[config.mk]
export PLATFORM = asap7
export DESIGN_NAME = spi_accel_responder
export DESIGN_NICKNAME = d
export VERILOG_FILES = /design/src/rtl/spi_resp_pkg.sv /design/src/rtl/sync_edge_detect.sv /design/src/rtl/spi_accel_responder.sv
export SDC_FILE = /design/constraint.sdc
export NUM_CORES = 2
export LEC_CHECK = 0
export BUFFER_PORTS_ARGS = -buffer_cell BUFx2_ASAP7_75t_R
export CORE_MARGIN = 1
export CORE_UTILIZATION = 35
export CORNER = BC
export DETAILED_ROUTE_END_ITERATION = 7
export RECOVER_POWER = 100
export SETUP_SLACK_MARGIN = 5.0
export SYNTH_ARGS = -nofsm -noshare
export SYNTH_HDL_FRONTEND = slang
export SYNTH_SLANG_ARGS = --single-unit
[constraint.sdc]
# times in ps, capacitances in fF
create_clock -name clk -period 384 [get_ports clk]
set_input_delay 38.4 -clock clk [delete_from_list [all_inputs] [get_ports clk]]
set_output_delay 38.4 -clock clk [all_outputs]
set_load 10 [all_outputs]
[src/rtl/spi_resp_pkg.sv]
// Shared types and constants for the SPI accelerometer responder.
// Holds the FSM encoding, fixed register addresses and command-byte field positions.
package spi_resp_pkg;

    typedef enum logic [1:0] {
        StIdle,
        StCmd,
        StRead,
        StWrite
    } state_e;

    localparam logic [5:0] ADDR_DEVID  = 6'h00;
    localparam logic [5:0] ADDR_DATAX0 = 6'h32;
    localparam logic [5:0] ADDR_DATAX1 = 6'h33;
    localparam logic [5:0] ADDR_DATAY0 = 6'h34;
    localparam logic [5:0] ADDR_DATAY1 = 6'h35;
    localparam logic [5:0] ADDR_DATAZ0 = 6'h36;
    localparam logic [5:0] ADDR_DATAZ1 = 6'h37;

    localparam int unsigned RW_BIT = 7;
    localparam int unsigned MB_BIT = 6;

    // DEVID and the axis data bytes are not backed by storage.
    function automatic logic is_read_only(input logic [5:0] addr);
        return (addr == ADDR_DEVID) || ((addr >= ADDR_DATAX0) && (addr <= ADDR_DATAZ1));
    endfunction

endpackage

[src/rtl/sync_edge_detect.sv]
// Multi-flop pin synchroniser with registered rise/fall pulses.
// Pulses appear SYNC_STAGES+1 cycles after the pin edge.
module sync_edge_detect #(
    parameter int unsigned SYNC_STAGES = 2,
    parameter logic        RESET_VAL   = 1'b0
) (
    input  logic clk_i,
    input  logic rst_ni,
    input  logic d_i,
    output logic level_o,
    output logic rise_o,
    output logic fall_o
);

    // Top bit is the previous synchronised level, used only for edge detection.
    logic [SYNC_STAGES:0] sync_q;

    always_ff @(posedge clk_i or negedge rst_ni) begin
        if (!rst_ni) begin
            sync_q <= {(SYNC_STAGES + 1){RESET_VAL}};
            rise_o <= 1'b0;
            fall_o <= 1'b0;
        end else begin
            sync_q <= {sync_q[SYNC_STAGES-1:0], d_i};
            rise_o <= sync_q[SYNC_STAGES-1] & ~sync_q[SYNC_STAGES];
            fall_o <= ~sync_q[SYNC_STAGES-1] & sync_q[SYNC_STAGES];
        end
    end

    assign level_o = sync_q[SYNC_STAGES-1];

endmodule

[src/rtl/spi_accel_responder.sv]
// SPI mode-3 target emulating an accelerometer register file on the system clock.
// Axis bytes come from a snapshot of the shadow samples taken at chip-select fall.
module spi_accel_responder
    import spi_resp_pkg::*;
#(
    parameter int unsigned SYNC_STAGES = 2,
    parameter logic [7:0]  DEVID_VAL   = 8'hE5,
    parameter int unsigned ADDR_W      = 6
) (
    input  logic              clk,
    input  logic              reset_n,
    input  logic              spi_csn,
    input  logic              spi_sclk,
    input  logic              spi_sdi,
    output logic              spi_sdo,
    output logic              spi_sdo_oe,
    input  logic [15:0]       sample_x,
    input  logic [15:0]       sample_y,
    input  logic [15:0]       sample_z,
    input  logic              sample_valid,
    output logic              reg_wr_strobe,
    output logic [ADDR_W-1:0] reg_wr_addr,
    output logic [7:0]        reg_wr_data,
    output logic              busy
);

    localparam int unsigned NumRegs = 2 ** ADDR_W;

    logic sclk_rise, sclk_fall, csn_rise, csn_fall, sdi_s;
    logic unused_sclk_level, unused_csn_level, unused_sdi_rise, unused_sdi_fall;

    sync_edge_detect #(.SYNC_STAGES(SYNC_STAGES), .RESET_VAL(1'b1)) u_sync_sclk (
        .clk_i  (clk),
        .rst_ni (reset_n),
        .d_i    (spi_sclk),
        .level_o(unused_sclk_level),
        .rise_o (sclk_rise),
        .fall_o (sclk_fall)
    );

    sync_edge_detect #(.SYNC_STAGES(SYNC_STAGES), .RESET_VAL(1'b1)) u_sync_csn (
        .clk_i  (clk),
        .rst_ni (reset_n),
        .d_i    (spi_csn),
        .level_o(unused_csn_level),
        .rise_o (csn_rise),
        .fall_o (csn_fall)
    );

    sync_edge_detect #(.SYNC_STAGES(SYNC_STAGES), .RESET_VAL(1'b0)) u_sync_sdi (
        .clk_i  (clk),
        .rst_ni (reset_n),
        .d_i    (spi_sdi),
        .level_o(sdi_s),
        .rise_o (unused_sdi_rise),
        .fall_o (unused_sdi_fall)
    );

    state_e            state_q;
    logic [2:0]        bit_cnt_q;
    logic [7:0]        shift_q;
    logic [7:0]        tx_q;
    logic [ADDR_W-1:0] addr_q;
    logic              mb_q;
    logic [47:0]       shadow_q;
    logic [47:0]       snap_q;
    logic [7:0]        regs_q [NumRegs];

    logic [7:0]        rx_byte;
    logic [ADDR_W-1:0] addr_inc;

    assign rx_byte  = {shift_q[6:0], sdi_s};
    assign addr_inc = addr_q + 1'b1;
    assign busy     = (state_q != StIdle);

    // Snapshot layout is {x, y, z}; each axis is returned little-endian.
    function automatic logic [7:0] rd_byte(input logic [ADDR_W-1:0] a);
        case (a)
            ADDR_DEVID:  return DEVID_VAL;
            ADDR_DATAX0: return snap_q[39:32];
            ADDR_DATAX1: return snap_q[47:40];
            ADDR_DATAY0: return snap_q[23:16];
            ADDR_DATAY1: return snap_q[31:24];
            ADDR_DATAZ0: return snap_q[7:0];
            ADDR_DATAZ1: return snap_q[15:8];
            default:     return regs_q[a];
        endcase
    endfunction

    always_ff @(posedge clk or negedge reset_n) begin
        if (!reset_n) begin
            state_q       <= StIdle;
            bit_cnt_q     <= '0;
            shift_q       <= '0;
            tx_q          <= '0;
            addr_q        <= '0;
            mb_q          <= 1'b0;
            shadow_q      <= '0;
            snap_q        <= '0;
            spi_sdo       <= 1'b0;
            spi_sdo_oe    <= 1'b0;
            reg_wr_strobe <= 1'b0;
            reg_wr_addr   <= '0;
            reg_wr_data   <= '0;
            for (int i = 0; i < NumRegs; i++) begin
                regs_q[i] <= '0;
            end
        end else begin
            reg_wr_strobe <= 1'b0;
            if (sample_valid) begin
                shadow_q <= {sample_x, sample_y, sample_z};
            end

            if (csn_rise) begin
                state_q    <= StIdle;
                spi_sdo_oe <= 1'b0;
                spi_sdo    <= 1'b0;
            end else if (csn_fall) begin
                // Also restarts a transaction that saw a CSN glitch.
                state_q    <= StCmd;
                bit_cnt_q  <= '0;
                spi_sdo_oe <= 1'b0;
                snap_q     <= sample_valid ? {sample_x, sample_y, sample_z} : shadow_q;
            end else begin
                case (state_q)
                    StCmd: begin
                        if (sclk_rise) begin
                            shift_q   <= rx_byte;
                            bit_cnt_q <= bit_cnt_q + 3'd1;
                            if (bit_cnt_q == 3'd7) begin
                                mb_q   <= rx_byte[MB_BIT];
                                addr_q <= rx_byte[ADDR_W-1:0];
                                if (rx_byte[RW_BIT]) begin
                                    state_q    <= StRead;
                                    tx_q       <= rd_byte(rx_byte[ADDR_W-1:0]);
                                    spi_sdo_oe <= 1'b1;
                                end else begin
                                    state_q <= StWrite;
                                end
                            end
                        end
                    end
                    StRead: begin
                        if (sclk_fall) begin
                            spi_sdo   <= tx_q[7];
                            tx_q      <= {tx_q[6:0], 1'b0};
                            bit_cnt_q <= bit_cnt_q + 3'd1;
                            if (bit_cnt_q == 3'd7) begin
                                if (mb_q) begin
                                    addr_q <= addr_inc;
                                    tx_q   <= rd_byte(addr_inc);
                                end else begin
                                    tx_q <= rd_byte(addr_q);
                                end
                            end
                        end
                    end
                    StWrite: begin
                        if (sclk_rise) begin
                            shift_q   <= rx_byte;
                            bit_cnt_q <= bit_cnt_q + 3'd1;
                            if (bit_cnt_q == 3'd7) begin
                                if (!is_read_only(addr_q)) begin
                                    regs_q[addr_q] <= rx_byte;
                                    reg_wr_strobe  <= 1'b1;
                                    reg_wr_addr    <= addr_q;
                                    reg_wr_data    <= rx_byte;
                                end
                                if (mb_q) begin
                                    addr_q <= addr_inc;
                                end
                            end
                        end
                    end
                    default: ;
                endcase
            end
        end
    end

endmodule

==> impl_metrics.py <==
metrics = {
    "timing": {
        "setup_tns_ps": -14.8,
        "fin_crit_ps": 392,
        "setup_viol": 4,
        "final_hold_viol_count": 0,
        "tightest_slew_ps": 474,
        "relSlewSlack_pct": -48.2,
        "period_share_pct": 102,
        "clock.fmax_mhz": 2550,
        "slew_viol_final": 69,
        "rsz0062_at_grt": "no",
        "holdWs_ps": 8.29,
        "setup_ws_ps": -8.08,
        "finalClockSkew_ps": 10.9,
    },
    "place": {
        "io_buffers": 71,
        "place_ws_ps": 23.7,
        "dp_cells": 5544,
        "place.gp.congestion": 0.680,
        "hpwl_mm": 15.3,
    },
    "setup_path": {
        "cp-end-kind": "flip-flop",
        "crit_fanout": 43,
        "reg2regPathDepth": 10,
        "critPathLaunchType": "flip-flop",
        "r2r_slack_ps": -8,
        "crit_chain": "BUFx6f -> INVx2 -> BUFx3 -> OA211x2 -> OR3x1 -> OA21x2 -> OA22x2 -> AO32x1 -> OA211x2 -> OA211x2",
        "arrival_ps": 467,
        "crit_required_ps": 459,
        "r2r-end": "tx_q[6]",
        "crit_family": "compound AO/OA/AOI/OAI gates",
        "path_common_cell": "OA211x2",
        "reg2reg_from": "addr_q[0]",
        "slowest_stage": "OA211x2",
        "path_class": "flip-flop to flip-flop",
        "max_stage_delay_ps": 57,
        "path_buf_inv": 3,
    },
    "synth": {
        "yosysMostFrequentCell": "NAND2x1",
        "synthesis.area_um2": 613,
        "ys_async_sr_fraction_pct": 100,
        "ys_top_cells_by_area": "DFFASRHQNx1 38%, NAND2x1 11%, OA21x2 9.9%",
        "synth_top_area_cell": "DFFASRHQNx1",
        "synth_cell_types": 45,
        "yosys-top-cells-count": "759 x NAND2x1, 608 x DFFASRHQNx1, 596 x OA21x2",
        "synth_ff_type": "DFFASRHQNx1",
        "synth.yosys.seq_area_share_pct": 37.6,
        "syn_inst": 4722,
        "ys_ff_latch": 608,
        "synth_top_area_share_pct": 37.6,
        "avgSynthCellArea_um2": 0.130,
        "yosys_warnings": 1,
    },
    "die": {
        "die_h_um": 43.8,
        "start_util_pct": 35.3,
        "core_area_um2": 1740,
        "fp-row-count": 154,
        "io_pins": 72,
        "fp.dieW_um": 43.8,
        "dieArea_um2": 1920,
    },
    "clock_tree": {
        "cts_max_level": 2,
        "cts_inserted_buffers": 36,
        "clk_path_buf_depth": 3,
        "tritoncts": "built",
        "clk_latency_ps": 82,
        "cts.clk_slew.worst_paths_ps": 19,
        "cts.sink_count": 608,
        "clockRootBuffer": "BUFx8",
    },
    "status": {
        "status": "complete, but fails checks",
        "violations": "max-slew violations, negative setup slack",
    },
    "detailed_routing": {
        "initialDrtViolationCount": 1516,
        "drc": 0,
        "antenna_left": 0,
        "avgViaCountPerCell": 9.04,
        "dr.pass1.iters": 4,
        "drt_wl_total_mm": 21.7,
        "vias": 52600,
        "post_drt_wl_per_cell_um": 3.73,
    },
    "global_routing": {
        "grt_pass1_vias": 42000,
        "grt_pass1_wl_mm": 29.8,
        "grt_max_degree": 124,
        "track_usage_pct": 13.0,
        "grt_overflow": 0,
    },
    "flow_run": {
        "cap_violations": 0,
    },
    "final_layout": {
        "nets": 5458,
        "nFillCells": 8457,
        "diodes": 0,
        "drive_above_1_share_pct": 34.6,
        "final_util_pct": 38.7,
        "final_cells": 5818,
        "area_growth_pct": 9.86,
    },
    "pwr": {
        "power_density_nw_per_um2": 8110,
        "p_leak_nw": 389,
        "peakVddDrop_v": 0.00416,
    },
    "worst_hold_path": {
        "min_from": "sample_y[5]",
        "hold_depth": 5,
        "hold_class": "input port to flip-flop",
        "holdPathEnd": "snap_q[21]",
    },
}
[routing by layer]
metal	wire length (um)	part of all wire, %	global-route usage (%)
M2	7300	34	29.6
M3	10400	48	26.2
M4	3140	14	4.65
M5	800	3.7	2.98
M6	34	0.16	0.116
M7	57	0.26	0.291
[report_power, final]
part           internal, W  switching, W  total [W]
clock             0.000972      0.000973    0.00195
sequential         0.00150      0.000109    0.00161
combinational     0.000742       0.00116    0.00190
total              0.00321       0.00224    0.00546
[placed cells by master (no fill, tap or decap), types with 40 or more instances in the layout]
cell,n
NAND2x1,759
AO32x1,51
OR4x1,63
AND3x1,74
OR2x2,59
OA211x2,368
INVx1,314
DFFASRHQNx1,608
AO21x1,314
BUFx3,124
AND2x2,217
BUFx2,336
NOR2x1,156
AO221x1,66
OAI21x1,40
TIEHIx1,608
BUFx6f,41
OR3x1,281
OA21x2,596
AOI21x1,87
[cell families after synthesis]
| kind of cell | synth area share, % |
|---|---|
| AOI/OAI and AO/OA | 30.2 |
| xor gates and xnor gates | 0.133 |
| buffers and inverters | 7.96 |
| DFF | 37.6 |
| other | 0.00714 |
| and+or+nand+nor | 24.1 |
[stage by stage]
stage | power [W] | instance area [um2]
3_3_place_gp | 0.00345 | 644
5_1_grt | 0.00557 | 673
4_1_cts | 0.00543 | 675
6_report | 0.00546 | 673
2_1_floorplan | 0.00298 | 639
3_5_place_dp | 0.00345 | 644
[worst register-to-register path, stage delays in order (launching register included)]
cell         delay, ps
DFFASRHQNx1         54
BUFx6f              24
INVx2               42
BUFx3               51
OA211x2             85
OR3x1               25
OA21x2              15
OA22x2              21
AO32x1              24
OA211x2             22
OA211x2             23
[layout make-up]
class,instances,area [um2],share of cell area [%]
clock buffers,46,12.7,1.88
clock inverters,20,3.60,0.535
inverters,319,14.1,2.09
multi-input cells,3332,333,49.5
flip-flops and latches,608,230,34.2
well taps,386,11.3,1.67
tie cells,608,26.6,3.95
repair buffers,499,41.2,6.12
[sequential cells by signal, indices dropped and copies added (netlist names), 2 cells and up]
| register | count |
|---|---|
| u_sync_sdi.sync_q | 2 |
| snap_q | 48 |
| regs_q | 456 |
| reg_wr_addr | 6 |
| bit_cnt_q | 3 |
| addr_q | 6 |
| u_sync_sclk.sync_q | 3 |
| state_q | 2 |
| shift_q | 7 |
| shadow_q | 48 |
| reg_wr_data | 8 |
| u_sync_csn.sync_q | 3 |
| tx_q | 8 |
[how the worst max path moves through the flow]
| stage | startpoint | to | slack, ps | cells after the start |
|---|---|---|---|---|
| floorplan | addr_q[0] | regs_q[381] | 89 | 11 |
| global placement | addr_q[1] | regs_q[223] | 27 | 9 |
| detailed placement | addr_q[1] | tx_q[7] | 24 | 9 |
| CTS | addr_q[1] | regs_q[223] | 20 | 9 |
| global route | addr_q[1] | regs_q[349] | 2 | 10 |
| finish | addr_q[0] | tx_q[6] | -8 | 10 |
[repair_timing]
action,CTS,global route
gates resized for setup,0,1
hold buffers,205,0
setup endpoints to repair,0,74
endpoints found under the hold margin,213,0
setup buffers,0,2
No activity file was read; power rests on OpenSTA's default activity.
